<file path="config.mk">
export PLATFORM = asap7
export DESIGN_NAME = mmu_sync_first_fifo
export DESIGN_NICKNAME = d
export VERILOG_FILES = /design/src/rtl/mmu_async_pkg.sv /design/src/rtl/mmu_sync_first_fifo_sync.sv /design/src/rtl/mmu_sync_first_fifo.sv
export SDC_FILE = /design/constraint.sdc
export NUM_CORES = 1
export LEC_CHECK = 0
export BUFFER_PORTS_ARGS = -buffer_cell BUFx2_ASAP7_75t_R
export CORE_ASPECT_RATIO = 1.2
export CORE_MARGIN = 1
export CORE_UTILIZATION = 30
export CORNER = TC
export DETAILED_ROUTE_END_ITERATION = 16
export GPL_TIMING_DRIVEN = 1
export PLACE_DENSITY = 0.6
export RECOVER_POWER = 100
export SYNTH_ARGS = -nofsm -noshare
export SYNTH_HDL_FRONTEND = slang
export SYNTH_SLANG_ARGS = --single-unit
</file>
<file path="constraint.sdc">
# times in ps, capacitances in fF
create_clock -name clk -period 250 [get_ports clk]
set_clock_uncertainty 5 [all_clocks]
set_input_delay 25 -clock clk [delete_from_list [all_inputs] [get_ports clk]]
set_output_delay 25 -clock clk [all_outputs]
set_load 1 [all_outputs]
</file>
<file path="src/rtl/mmu_async_pkg.sv">
// Shared types and constants for the MMU synchronous/asynchronous boundary blocks.
package mmu_async_pkg;

  typedef enum logic [1:0] {
    ST_IDLE,
    ST_SETUP,
    ST_WAIT_FREE
  } launch_state_t;

  localparam int unsigned TOK_CNT_W = 16;

endpackage

</file>
<file path="src/rtl/mmu_sync_first_fifo_sync.sv">
// Generic flop-chain synchronizer for a single asynchronous level or phase signal.
module sync_ff_mmu #(
  parameter int unsigned SYNC_STAGES = 2
) (
  input  logic clk,
  input  logic rst,
  input  logic d,
  output logic q
);

  logic [SYNC_STAGES-1:0] chain;

  always_ff @(posedge clk) begin
    if (rst) chain <= '0;
    else     chain <= {chain[SYNC_STAGES-2:0], d};
  end

  assign q = chain[SYNC_STAGES-1];

endmodule

</file>
<file path="src/rtl/mmu_sync_first_fifo.sv">
// Clocked-to-asynchronous launch stage: buffers words in a FIFO and launches them one at a
// time as bundled data with a 2-phase drive/free handshake.
module mmu_sync_first_fifo
  import mmu_async_pkg::*;
#(
  parameter int unsigned DW          = 32,
  parameter int unsigned DEPTH       = 4,
  parameter int unsigned SETUP       = 1,
  parameter int unsigned SYNC_STAGES = 2
) (
  input  logic                 clk,
  input  logic                 rst,
  input  logic                 s_valid,
  output logic                 s_ready,
  input  logic [DW-1:0]        s_data,
  output logic                 o_drive,
  output logic [DW-1:0]        o_data,
  input  logic                 i_free,
  output logic                 o_busy,
  output logic                 o_err,
  output logic [TOK_CNT_W-1:0] o_tok_cnt
);

  localparam int unsigned AW = $clog2(DEPTH);
  localparam logic [3:0] SETUP_LAST = 4'(SETUP - 1);

  logic [DW-1:0] mem [DEPTH];
  logic [AW:0]   wr_ptr, rd_ptr;
  logic          full, empty, push, pop, launch;
  logic          free_s, free_last, free_evt;
  logic [3:0]    setup_cnt;
  launch_state_t state, state_nxt;

  // Extra wrap bit distinguishes full from empty when the index bits match.
  assign empty   = (wr_ptr == rd_ptr);
  assign full    = (wr_ptr[AW] != rd_ptr[AW]) && (wr_ptr[AW-1:0] == rd_ptr[AW-1:0]);
  assign s_ready = !full;
  assign push    = s_valid && !full;
  assign o_busy  = (state != ST_IDLE) || !empty;

  sync_ff_mmu #(.SYNC_STAGES(SYNC_STAGES)) u_free_sync (
    .clk (clk),
    .rst (rst),
    .d   (i_free),
    .q   (free_s)
  );

  assign free_evt = free_s ^ free_last;

  always_ff @(posedge clk) begin
    if (rst) state <= ST_IDLE;
    else     state <= state_nxt;
  end

  always_comb begin
    state_nxt = state;
    pop       = 1'b0;
    launch    = 1'b0;
    case (state)
      ST_IDLE: begin
        if (!empty) begin
          pop       = 1'b1;
          state_nxt = ST_SETUP;
        end
      end
      ST_SETUP: begin
        if (setup_cnt == SETUP_LAST) begin
          launch    = 1'b1;
          state_nxt = ST_WAIT_FREE;
        end
      end
      ST_WAIT_FREE: begin
        if (free_evt) state_nxt = ST_IDLE;
      end
      default: state_nxt = ST_IDLE;
    endcase
  end

  always_ff @(posedge clk) begin
    if (push) mem[wr_ptr[AW-1:0]] <= s_data;
  end

  always_ff @(posedge clk) begin
    if (rst) begin
      wr_ptr    <= '0;
      rd_ptr    <= '0;
      o_data    <= '0;
      setup_cnt <= '0;
      o_drive   <= 1'b0;
      o_tok_cnt <= '0;
      o_err     <= 1'b0;
      free_last <= 1'b0;
    end else begin
      free_last <= free_s;
      if (push) wr_ptr <= wr_ptr + 1'b1;
      if (pop) begin
        o_data    <= mem[rd_ptr[AW-1:0]];
        rd_ptr    <= rd_ptr + 1'b1;
        setup_cnt <= '0;
      end else if (state == ST_SETUP) begin
        setup_cnt <= setup_cnt + 1'b1;
      end
      if (launch) begin
        o_drive   <= ~o_drive;
        o_tok_cnt <= o_tok_cnt + 1'b1;
      end
      // A free with no token outstanding is flagged but never advances the FSM.
      if (free_evt && (state != ST_WAIT_FREE)) o_err <= 1'b1;
    end
  end

endmodule
</file>
After elaboration in Yosys (flattened, before gate mapping)
Memories as Yosys holds them, arrays and structs flattened. A register that Yosys moved wholly into a read port is not among the register bits.
Cells that the tools add are included.

storage, ports and cells
  bits in registers = 33
  RAM bits = 128
  input port bits = 36
  output and inout port bits = 52
  logic and storage cells = 46
  memories kept = 1

cells by class
  add/subtract/negate cells = 4
  equal/unequal tests = 9
  mux-type cells = 10
  bitwise gates (word level) = 2
  reductions and logical operators = 11

memory list
  name  depth  width  read ports  clocked after memory_dff  wr ports  RTL line                   RTL
  mem   4      32     1           1                         1         mmu_sync_first_fifo.sv:27  logic [DW-1:0] mem [DEPTH];

operator list
  cell                   number
  $add 16x1->16 const B  1
  $ne 2x2->1 const B     4
  $add 3x1->3 const B    2
  $mux 1                 6
  $mux 2                 3
  $pmux 2 s3             1
  $add 4x1->4 const B    1
  $logic_not 4->1        1
  $eq 3x3->1             1
  $logic_and 1x1->1      3
  $reduce_and 3->1       1
  $eq 2x1->1 const B     1
  $eq 2x2->1             1
  $eq 2x2->1 const B     1
  $logic_not 1->1        2
  $logic_not 2->1        1
  $reduce_bool 2->1      1
  $reduce_or 2->1        1
  $logic_or 1x1->1       1
  $ne 1x1->1             1
  $not 1->1              1
  $xor 1x1->1            1

Longest topological paths before layout
Gate-level depths: netlist of the first run.

  depth after elaboration = 6
  mapped depth = 7

Cells and area by module
Synthesis of the first run repeated with hierarchy kept, for this count alone.

unflattened totals
  cell total of the unflattened synthesis = 1,033
  area total of the unflattened synthesis = 131.410 µm²

modules (own cells, without submodules)
  module               times used  cells an instance  area each (µm²)  sequential area each (µm²)
  mmu_sync_first_fifo  1           1,027              130.491          55.696
  sync_ff_mmu          1           6                  0.919            0.583

Worst setup path before layout of the first run
OpenSTA, ideal clock, no wires.

  path type = flip-flop to flip-flop
  start = register setup_cnt[1]
  end = register o_tok_cnt[10]
  setup time = 20.1 ps
  data arrival time = 233.4 ps
  setup slack = -8.5 ps
  cell stages (with the launch flop) = 5
  path buffers = 0
  clock period less this slack = 258.5 ps
  path through = DFFHQNx1 -> AND4x2 -> AND5x2 -> AND5x1 -> OA211x2

on the way
  cells in the longest elaborated chain, start to end = 3

RTL lines
  what                      RTL line                    RTL
  start: declaration        mmu_sync_first_fifo.sv:31   logic [3:0] setup_cnt;
  start signal: assignment  mmu_sync_first_fifo.sv:101  setup_cnt <= setup_cnt + 1'b1;
  $logic_not 4->1           mmu_sync_first_fifo.sv:67   if (setup_cnt == SETUP_LAST) begin
  $mux 1                    mmu_sync_first_fifo.sv:67
  $mux 1                    mmu_sync_first_fifo.sv:59   case (state)
  end signal: assignment    mmu_sync_first_fifo.sv:105  o_tok_cnt <= o_tok_cnt + 1'b1;
  end: declaration          mmu_sync_first_fifo.sv:21   output logic [TOK_CNT_W-1:0] o_tok_cnt

No other way between the ends.
A chain may end at the register's enable or synchronous reset.

Worst setup path in the final report of the first run
  start = register rd_ptr[1]
  end = memory mem[0][28]

on the way
  cells in the longest elaborated chain, start to end = 6

RTL lines
  what                          RTL line                   RTL
  start: declaration            mmu_sync_first_fifo.sv:28  logic [AW:0] wr_ptr, rd_ptr;
  start signal: assignment      mmu_sync_first_fifo.sv:98  rd_ptr <= rd_ptr + 1'b1;
  $eq 2x2->1                    mmu_sync_first_fifo.sv:36  assign full = (wr_ptr[AW] != rd_ptr[AW]) && (wr_ptr[AW-1:0] == rd_ptr[AW-1:0]);
  $logic_and 1x1->1             mmu_sync_first_fifo.sv:36
  $logic_not 1->1               mmu_sync_first_fifo.sv:38  assign push = s_valid && !full;
  $logic_and 1x1->1             mmu_sync_first_fifo.sv:38
  $mux 1                        mmu_sync_first_fifo.sv:80  if (push) mem[wr_ptr[AW-1:0]] <= s_data;
  $mux 1 (implied by the code)  mmu_sync_first_fifo.sv:80
  end: declaration              mmu_sync_first_fifo.sv:27

No other way between the ends.

==> metrics.cfg, run 1 <==
[setup_path]
crit_top_cell=BUFx6f
crit_chain=XNOR2x2 -> BUFx6f -> BUFx6f -> AO31x2 -> BUFx3 -> BUFx6f -> NAND2x2 -> OA21x2
path_buf_inv=4
cp_max_fo=8
crit_arrival_ps=354
slowest_delay_ps=71
path_delay_family=buffers and inverters
slowest_stage=DFFHQNx3
end_kind=flop
worst_setup_path_start_kind=flop
setup.worst_path.class=reg2reg
cp.required_ps=308

[job]
maxCapViolCount=0

[sta]
fmax_mhz=3380
worst_slack_ps=-45.9
finalSetupTns_ps=-5941
slew_headroom=0.706
worst_slew_pin_slew_ps=94.0
rsz0062_at_grt=yes
post-route-period-util=1.18
finalHoldViolations=0
min_period_ps=296
drv_slew=0
setup_viol=175

[synthesis]
synth_fp_nets=1067
synth_top_area_frac=0.429
ys_ff_latch=193
synth_top_cell_by_area=DFFHQNx1
netlist_area_um2=131
synthArstFlopShare=0
ys_seq_area_frac=0.429
ys.flop_type=DFFHQNx1
avgSynthCellArea_um2=0.127
syn-instance-count=1031
synth_warnings=1
yosysUniqueCellTypes=36
synth_area_leaders=DFFHQNx1 43%, AND3x1 9.2%, NAND2x1 8.9%

[pwr]
power.total_w=0.00451
p_per_area_nw_per_um2=26500
p_leak_nw=167
ir_worst_vdd_mv=7.18

[clock_tree]
clockBufferDepth=2
clock-sinks=193
cts_tree=built
cts-root-buf=BUFx8
cts.clk_slew.worst_paths_ps=14
cts_buffers=17
clk_latency_ps=85
cts_htree_levels=4

[grt]
grtUsagem4=0.0152
grt_use_m3=0.150
gr-usage-m2=0.154
track_usage=0.0699
grt_pass1_wl_mm=4.67
grt.overflow.total=0
gr-max-usage-layer=M2
grt_max_degree=45
grt_pass1_vias=8943

[placed_design]
dp_hpwl_mm=1.90
gp_congestion=0.536
portBuffers=87
dp.cells=1278

[die]
rows=84
die_w_um=21.1
dieArea_um2=526
start_util=0.304
io_pins=88
die_h_um=24.9
core_area_um2=432

[status]
violations=negative setup slack
status=finished, violations left

[final_layout]
n_antenna_cell=0
final_net_count=1321
fillers=2065
area_growth_pct=29.8
drive_gt1_frac=0.474
fin_util=0.394
finalNonFillerCells=1466

[drt]
wl_mm=3.14
vias=9804
ant_nets=0
drt-initial-drc-count=180
via_per_inst=6.69
wl_per_cell_um=2.14
drtPass1Iterations=4
drc_errors=0

[min_path]
hold_class=in2reg

## worst min-delay path, cell delays in order
cell	delay [ps]
BUFx2	16
BUFx2	17
BUFx2	20
OA21x2	23
## per-layer routing
metal	part of all wire	wire [µm]
M7	0	0
M4	0.058	183
M3	0.52	1640
M6	0	0
M5	0.021	67
M2	0.40	1250
## sequential cells by signal, indices dropped and copies added, names as in the netlist
| name | flops |
|---|---|
| u_free_sync.chain | 2 |
| mem | 128 |
| free_last | 1 |
| o_tok_cnt | 16 |
| o_err | 1 |
| o_drive | 1 |
| o_data | 32 |
| rd_ptr | 3 |
| setup_cnt | 4 |
| state | 2 |
| wr_ptr | 3 |
## stage by stage
stage,setup WS [ps],instance area (µm²),hold WS (ps)
finish,-45.9,170,4.47
global route,-53.1,170,1.72
CTS,-41.6,163,0.0791
detailed placement,-18.0,142,44.3
global placement,-16.9,142,44.3
floorplan,-2.69,131,26.0
## cell usage after synthesis (all sizes together) (7+ instances only)
cell type and number:
NOR2 11, AND3 142, AO21 106, OA21 35
AND2 11, XNOR2 7, INV 153, BUF 79
DFFHQN 193, OA211 69, OR3 41, NAND2 137
## cell usage in the layout, fill, tap and decap left out, types with 6 or more instances in the layout
cell      instances
BUFx12f          23
AO21x1           16
OA211x2          69
AND3x1          138
AO21x2           90
XNOR2x2           7
NAND2x1         102
BUFx3            51
DFFHQNx1        192
BUFx6f           48
AND2x2            8
OR4x1             6
BUFx2           188
NAND2x2          35
BUFx16f          17
NOR2x1           11
OA21x2           35
OR3x1            41
INVx1           151
## power breakdown
group	switching [W]	internal [W]	total, W	leakage [nW]
Clock	0.000406	0.000622	0.00103	12.3
Combinational	0.000808	0.00109	0.00189	111
Sequential	0.000171	0.00142	0.00159	43.8
Total	0.00139	0.00313	0.00451	167
## kinds of logic after synthesis
group	Yosys count	share of synthesized area
xor+xnor	13	0.0161
buf+inv	232	0.113
compound gates	224	0.186
flops	193	0.429
simple gates	369	0.256
## final timing paths
path | start | endpoint | slack, ps | cells after the start
max | rd_ptr[1] | mem[0][28] | -46 | 8
min reg2reg | u_free_sync.chain[0] | u_free_sync.chain[1] | 45 | 1
min | s_data[13] | mem[0][13] | 4 | 4
max reg2reg | rd_ptr[1] | mem[0][28] | -46 | 8
## cell type report
| cell class | instances | area (µm²) | share of cell area |
|---|---|---|---|
| tap | 168 | 4.90 | 0.0287 |
| inverter | 153 | 6.72 | 0.0394 |
| clock buffer | 23 | 7.01 | 0.0411 |
| multi-input combinational | 606 | 62.2 | 0.365 |
| sequential | 193 | 56.3 | 0.330 |
| timing repair buffer | 314 | 32.0 | 0.188 |
| clock inverter | 9 | 1.33 | 0.00779 |
## what timing repair did
item,in CTS,in global routing
endpoints found under the hold margin,137,3
hold buffers,94,3
setup buffers,16,16
gates cloned,15,13
pin swaps,12,31
setup endpoints to repair,136,181
resized for setup,59,90
(Power assumes the default switching activity.)
==> run 2: changes to the inputs <==
--- a/config.mk
+++ b/config.mk
@@ -12,8 +12,9 @@
 export CORNER = TC
 export DETAILED_ROUTE_END_ITERATION = 16
 export GPL_TIMING_DRIVEN = 1
-export PLACE_DENSITY = 0.6
+export PLACE_DENSITY = 0.58
 export RECOVER_POWER = 100
 export SYNTH_ARGS = -nofsm -noshare
 export SYNTH_HDL_FRONTEND = slang
 export SYNTH_SLANG_ARGS = --single-unit
+export TNS_END_PERCENT = 100
==> constraint.sdc (replaced) <==
# times in ps, capacitances in fF
create_clock -name clk -period 370 [get_ports clk]
set_clock_uncertainty 5 [all_clocks]
set_input_delay 37 -clock clk [delete_from_list [all_inputs] [get_ports clk]]
set_output_delay 37 -clock clk [all_outputs]
set_load 1 [all_outputs]
==> metrics.cfg, run 2 (synthesis gave the netlist of run 1 again) <==
[sta]
min_period_ps=338  ; was 296 ps
worst_slew_pin_slew_ps=208  ; was 94.0 ps
rsz0062_at_grt=no  ; was yes
worst_slack_ps=32.4  ; was -45.9 ps
finalHoldViolations=0  ; unchanged
post-route-period-util=0.912  ; was 1.18
fmax_mhz=2960  ; was 3380 MHz
drv_slew=0  ; unchanged
setup_viol=0  ; was 175
slew_headroom=0.349  ; was 0.706
finalSetupTns_ps=0  ; was -5941 ps

[placed_design]
gp_congestion=0.529  ; was 0.536
pre_cts_slack_ps=53.4  ; was -18.0 ps
portBuffers=87  ; unchanged
dp_hpwl_mm=1.69  ; was 1.90 mm

[drt]
vias=8845  ; was 9804
drc_errors=0  ; unchanged
drt-initial-drc-count=195  ; was 180
wl_per_cell_um=2.06  ; was 2.14 µm
ant_nets=0  ; unchanged
drtPass1Iterations=4  ; unchanged
wl_mm=2.74  ; was 3.14 mm
via_per_inst=6.67  ; was 6.69

[pwr]
ir_worst_vdd_mv=5.21  ; was 7.18 mV
p_int_w=0.00193  ; was 0.00313 W
swShare=0.297  ; was 0.307
p_clk_frac=0.280  ; was 0.228
p_sw_w=0.000815  ; was 0.00139 W
p_per_area_nw_per_um2=18200  ; was 26500 nW/µm²
p_leak_nw=132  ; was 167 nW
power_frac_seq=0.390  ; was 0.353
comb_power_share=0.330  ; was 0.420

[setup_path]
cp_max_fo=23  ; was 8
worst_setup_path_start_kind=flop  ; unchanged
cp.required_ps=433  ; was 308 ps
end_kind=flop  ; unchanged
r2r.worst_path.cells=5  ; was 8
crit_arrival_ps=401  ; was 354 ps
setup.worst_path.class=reg2reg  ; unchanged

[clock_tree]
clockBufferDepth=2  ; unchanged
clk_latency_ps=81  ; was 85 ps
cts_buffers=17  ; unchanged
cts_resized=0  ; was 59
cts.clk_slew.worst_paths_ps=19  ; was 14 ps
clock-sinks=193  ; unchanged
cts-root-buf=BUFx8  ; unchanged
cts_htree_levels=4  ; unchanged
cts_hold_buf=68  ; was 94
cts_setup_buffers=0  ; was 16
cts_tree=built  ; unchanged

[final_layout]
drive_gt1_frac=0.378  ; was 0.474
final_common_cell=DFFHQNx1  ; unchanged
n_antenna_cell=0  ; unchanged
final_cell_mix=192 x DFFHQNx1, 164 x BUFx2, 153 x INVx1, 138 x AND3x1, 135 x NAND2x1  ; was 192 x DFFHQNx1, 188 x BUFx2, 151 x INVx1, 138 x AND3x1, 102 x NAND2x1
largest_register_ffs=128  ; unchanged
area_growth_pct=14.7  ; was 29.8%
final_net_count=1182  ; was 1321

[die]
dieArea_um2=526  ; unchanged
start_util=0.304  ; unchanged
core_area_um2=432  ; unchanged
die_h_um=24.9  ; unchanged
rows=84  ; unchanged
io_pins=88  ; unchanged
die_w_um=21.1  ; unchanged

[grt]
grt_max_degree=86  ; was 45
grt_pass1_wl_mm=4.35  ; was 4.67 mm
track_usage=0.0644  ; was 0.0699
grt_pass1_vias=8381  ; was 8943
grt.overflow.total=0  ; unchanged

[min_path]
hold_class=in2reg  ; unchanged
whs_path_depth=4  ; unchanged

[job]
maxCapViolCount=0  ; unchanged

[status]
status=finished, final reports clean  ; was finished, violations left

run 2: metrics by stage:
| step | util | cells | cell area (µm²) | hold slack, ps | total power (W) |
|---|---|---|---|---|---|
| 2_1_floorplan | - | 1031 | 131 | 38.0 | 0.00190 |
| 3_3_place_gp | 0.316 | 1226 | 137 | 45.0 | 0.00200 |
| 3_5_place_dp | 0.316 | 1226 | 137 | 45.7 | 0.00200 |
| 4_1_cts | 0.350 | 1325 | 151 | 0.506 | 0.00277 |
| 5_1_grt | 0.348 | 1326 | 151 | 3.17 | 0.00284 |
| 6_report | 0.348 | 1326 | 151 | 3.59 | 0.00274 |
run 2: layer usage:
metal,GRT usage,vias up,routed length (µm)
M7,0,-,0
M6,0,0,0
M5,0.0174,0,66
M4,0.0176,61,169
M3,0.131,355,1340
M2,0.147,4800,1160
M1,-,3629,-
run 2: critical path: stages, from the launching register on:
cell and delay [ps]:
DFFHQNx1 82, XNOR2x2 44, AO31x2 54, BUFx2 76, OR3x1 30, AND3x1 25
run 2: layout make-up:
class | count | area [µm²]
repair buffers | 175 | 13.3
flip-flops and latches | 193 | 56.3
multi-input cells | 606 | 59.9
inverters | 153 | 6.69
well taps | 168 | 4.90
clock inverters | 6 | 1.33
clock buffers | 25 | 8.25
fillers | 2036 | 282
run 2: path summary, 6_finish.rpt:
kind	startpoint	end	slack, ps
worst max-delay path	wr_ptr[0]	o_data[8]	32
worst min-delay path	s_data[8]	mem[1][8]	4
worst max register to register	wr_ptr[0]	o_data[8]	32
worst min register to register	u_free_sync.chain[0]	u_free_sync.chain[1]	40
run 2: power groups by stage:
stage          clock network (W)  registers, W  logic (W)
2_1_floorplan                  0       0.00107   0.000833
3_3_place_gp                   0       0.00109   0.000905
3_5_place_dp                   0       0.00109   0.000907
4_1_cts                 0.000774       0.00107   0.000924
5_1_grt                 0.000792       0.00108   0.000964
6_report                0.000766       0.00107   0.000905
==> run 3: changes to the inputs <==
--- a/config.mk
+++ b/config.mk
@@ -7,13 +7,13 @@
 export LEC_CHECK = 0
 export BUFFER_PORTS_ARGS = -buffer_cell BUFx2_ASAP7_75t_R
 export CORE_ASPECT_RATIO = 1.2
-export CORE_MARGIN = 1
+export CORE_MARGIN = 1.2
 export CORE_UTILIZATION = 30
 export CORNER = TC
 export DETAILED_ROUTE_END_ITERATION = 16
 export GPL_TIMING_DRIVEN = 1
 export PLACE_DENSITY = 0.58
-export RECOVER_POWER = 100
+export REMOVE_ABC_BUFFERS = 1
 export SYNTH_ARGS = -nofsm -noshare
 export SYNTH_HDL_FRONTEND = slang
 export SYNTH_SLANG_ARGS = --single-unit
==> metrics.cfg, run 3 (synthesis gave the netlist of run 1 again) <==
[sta]
rsz0062_at_grt=no  ; unchanged
slew_headroom=0.376  ; was 0.349
min_period_ps=334  ; was 338 ps
worst_slack_ps=35.9  ; was 32.4 ps
post-route-period-util=0.903  ; was 0.912
worst_slew_pin_slew_ps=200  ; was 208 ps
setup_viol=0  ; unchanged
finalHoldViolations=0  ; unchanged
drv_slew=0  ; unchanged
fmax_mhz=2990  ; was 2960 MHz

[clock_tree]
clk_latency_ps=87  ; was 81 ps
cts_tree=built  ; unchanged
cts_setup_buffers=0  ; unchanged
cts.clk_slew.worst_paths_ps=15  ; was 19 ps
cts_htree_levels=4  ; unchanged
clockBufferDepth=2  ; unchanged
cts-root-buf=BUFx8  ; unchanged
cts_buffers=17  ; unchanged
cts_resized=0  ; unchanged
cts_hold_buf=69  ; was 68
clock-sinks=193  ; unchanged

[drt]
drtPass1Iterations=4  ; unchanged
drt-initial-drc-count=139  ; was 195
vias=9016  ; was 8845
via_per_inst=6.75  ; was 6.67
m3_length_mm=1.36  ; was 1.34 mm
wl_m2_mm=1.22  ; was 1.16 mm
wl_m4_um=203  ; was 169 µm
ant_nets=0  ; unchanged
drc_errors=0  ; unchanged
routed.top_layer=M5  ; unchanged
wl_mm=2.85  ; was 2.74 mm
wl_per_cell_um=2.13  ; was 2.06 µm

[die]
die_h_um=25.3  ; was 24.9 µm
start_util=0.305  ; was 0.304
rows=84  ; unchanged
io_pins=88  ; unchanged
core_area_um2=431  ; was 432 µm²
die_w_um=21.5  ; was 21.1 µm
dieArea_um2=544  ; was 526 µm²

[final_layout]
area_growth_pct=14.3  ; was 14.7%
final_net_count=1191  ; was 1182
drive_gt1_frac=0.387  ; was 0.378
final_cell_mix=192 x DFFHQNx1, 161 x BUFx2, 152 x INVx1, 138 x AND3x1, 134 x NAND2x1  ; was 192 x DFFHQNx1, 164 x BUFx2, 153 x INVx1, 138 x AND3x1, 135 x NAND2x1
n_antenna_cell=0  ; unchanged
final_common_cell=DFFHQNx1  ; unchanged
design_area_um2=150  ; was 151 µm²
largest_register_ffs=128  ; unchanged

[pwr]
p_leak_nw=132  ; about the same
p_per_area_nw_per_um2=17700  ; was 18200 nW/µm²
ir_worst_vdd_mv=5.31  ; was 5.21 mV

[grt]
grt_max_degree=95  ; was 86
grt.overflow.total=0  ; unchanged
grt_pass1_wl_mm=4.42  ; was 4.35 mm
grt_pass1_vias=8460  ; was 8381
track_usage=0.0637  ; was 0.0644

[placed_design]
pre_cts_slack_ps=44.7  ; was 53.4 ps
dp_hpwl_mm=1.76  ; was 1.69 mm
gp_congestion=0.532  ; was 0.529
place_area_um2=137  ; about the same
portBuffers=87  ; unchanged

[job]
maxCapViolCount=0  ; unchanged

[setup_path]
crit_arrival_ps=292  ; was 401 ps
end_kind=output pin  ; was flop
cp.required_ps=328  ; was 433 ps
setup.worst_path.class=reg2out  ; was reg2reg
worst_setup_path_start_kind=flop  ; unchanged
cp_max_fo=13  ; was 23

[status]
status=finished, final reports clean  ; unchanged

[min_path]
hold_class=in2reg  ; unchanged

-- run 3: final timing paths --
check | cells past startpoint | startpoint | slack (ps) | to
worst max-delay path | 4 | rd_ptr[0] | 36 | s_ready
worst min-delay path | 4 | s_data[6] | 2 | mem[1][6]
worst max register to register | 5 | rd_ptr[0] | 40 | o_data[29]
worst min register to register | 1 | u_free_sync.chain[0] | 45 | u_free_sync.chain[1]
-- run 3: report_power, final --
group | leakage [nW] | switching [W] | total, W | internal, W
clock network | 11.7 | 0.000264 | 0.000668 | 0.000405
registers | 43.8 | 0.000115 | 0.00107 | 0.000959
logic | 76.2 | 0.000435 | 0.000918 | 0.000483
-- run 3: metal layers --
metal | vias up | global-route usage
M1 | 3648 | -
M2 | 4918 | 0.152
M3 | 394 | 0.126
M4 | 56 | 0.0155
M5 | 0 | 0.0170
M6 | 0 | 0
M7 | - | 0
-- run 3: critical path, cell delays in order (launching register included) --
cell and delay, ps:
DFFHQNx1 98, XNOR2x2 57, AND3x1 20, INVx1 13
BUFx2 22
-- run 3: metrics by stage --
stage          hold slack (ps)  power, W  cells  utilization  TNS (ps)
6_report                  2.45   0.00266   1336        0.348         0
5_1_grt                 0.0629   0.00275   1336        0.348         0
4_1_cts                 0.0348   0.00267   1331        0.347         0
3_5_place_dp              45.3   0.00200   1230        0.318         0
3_3_place_gp              44.6   0.00200   1230        0.318         0
2_1_floorplan             26.7   0.00185    952            -    -73663
-- run 3: layout make-up --
type,instances,area [µm²]
well taps,168,4.90
flip-flops and latches,193,56.3
inverters,153,6.71
clock buffers,24,6.88
clock inverters,8,0.714
fillers,2046,281
multi-input cells,606,60.2
repair buffers,184,14.3
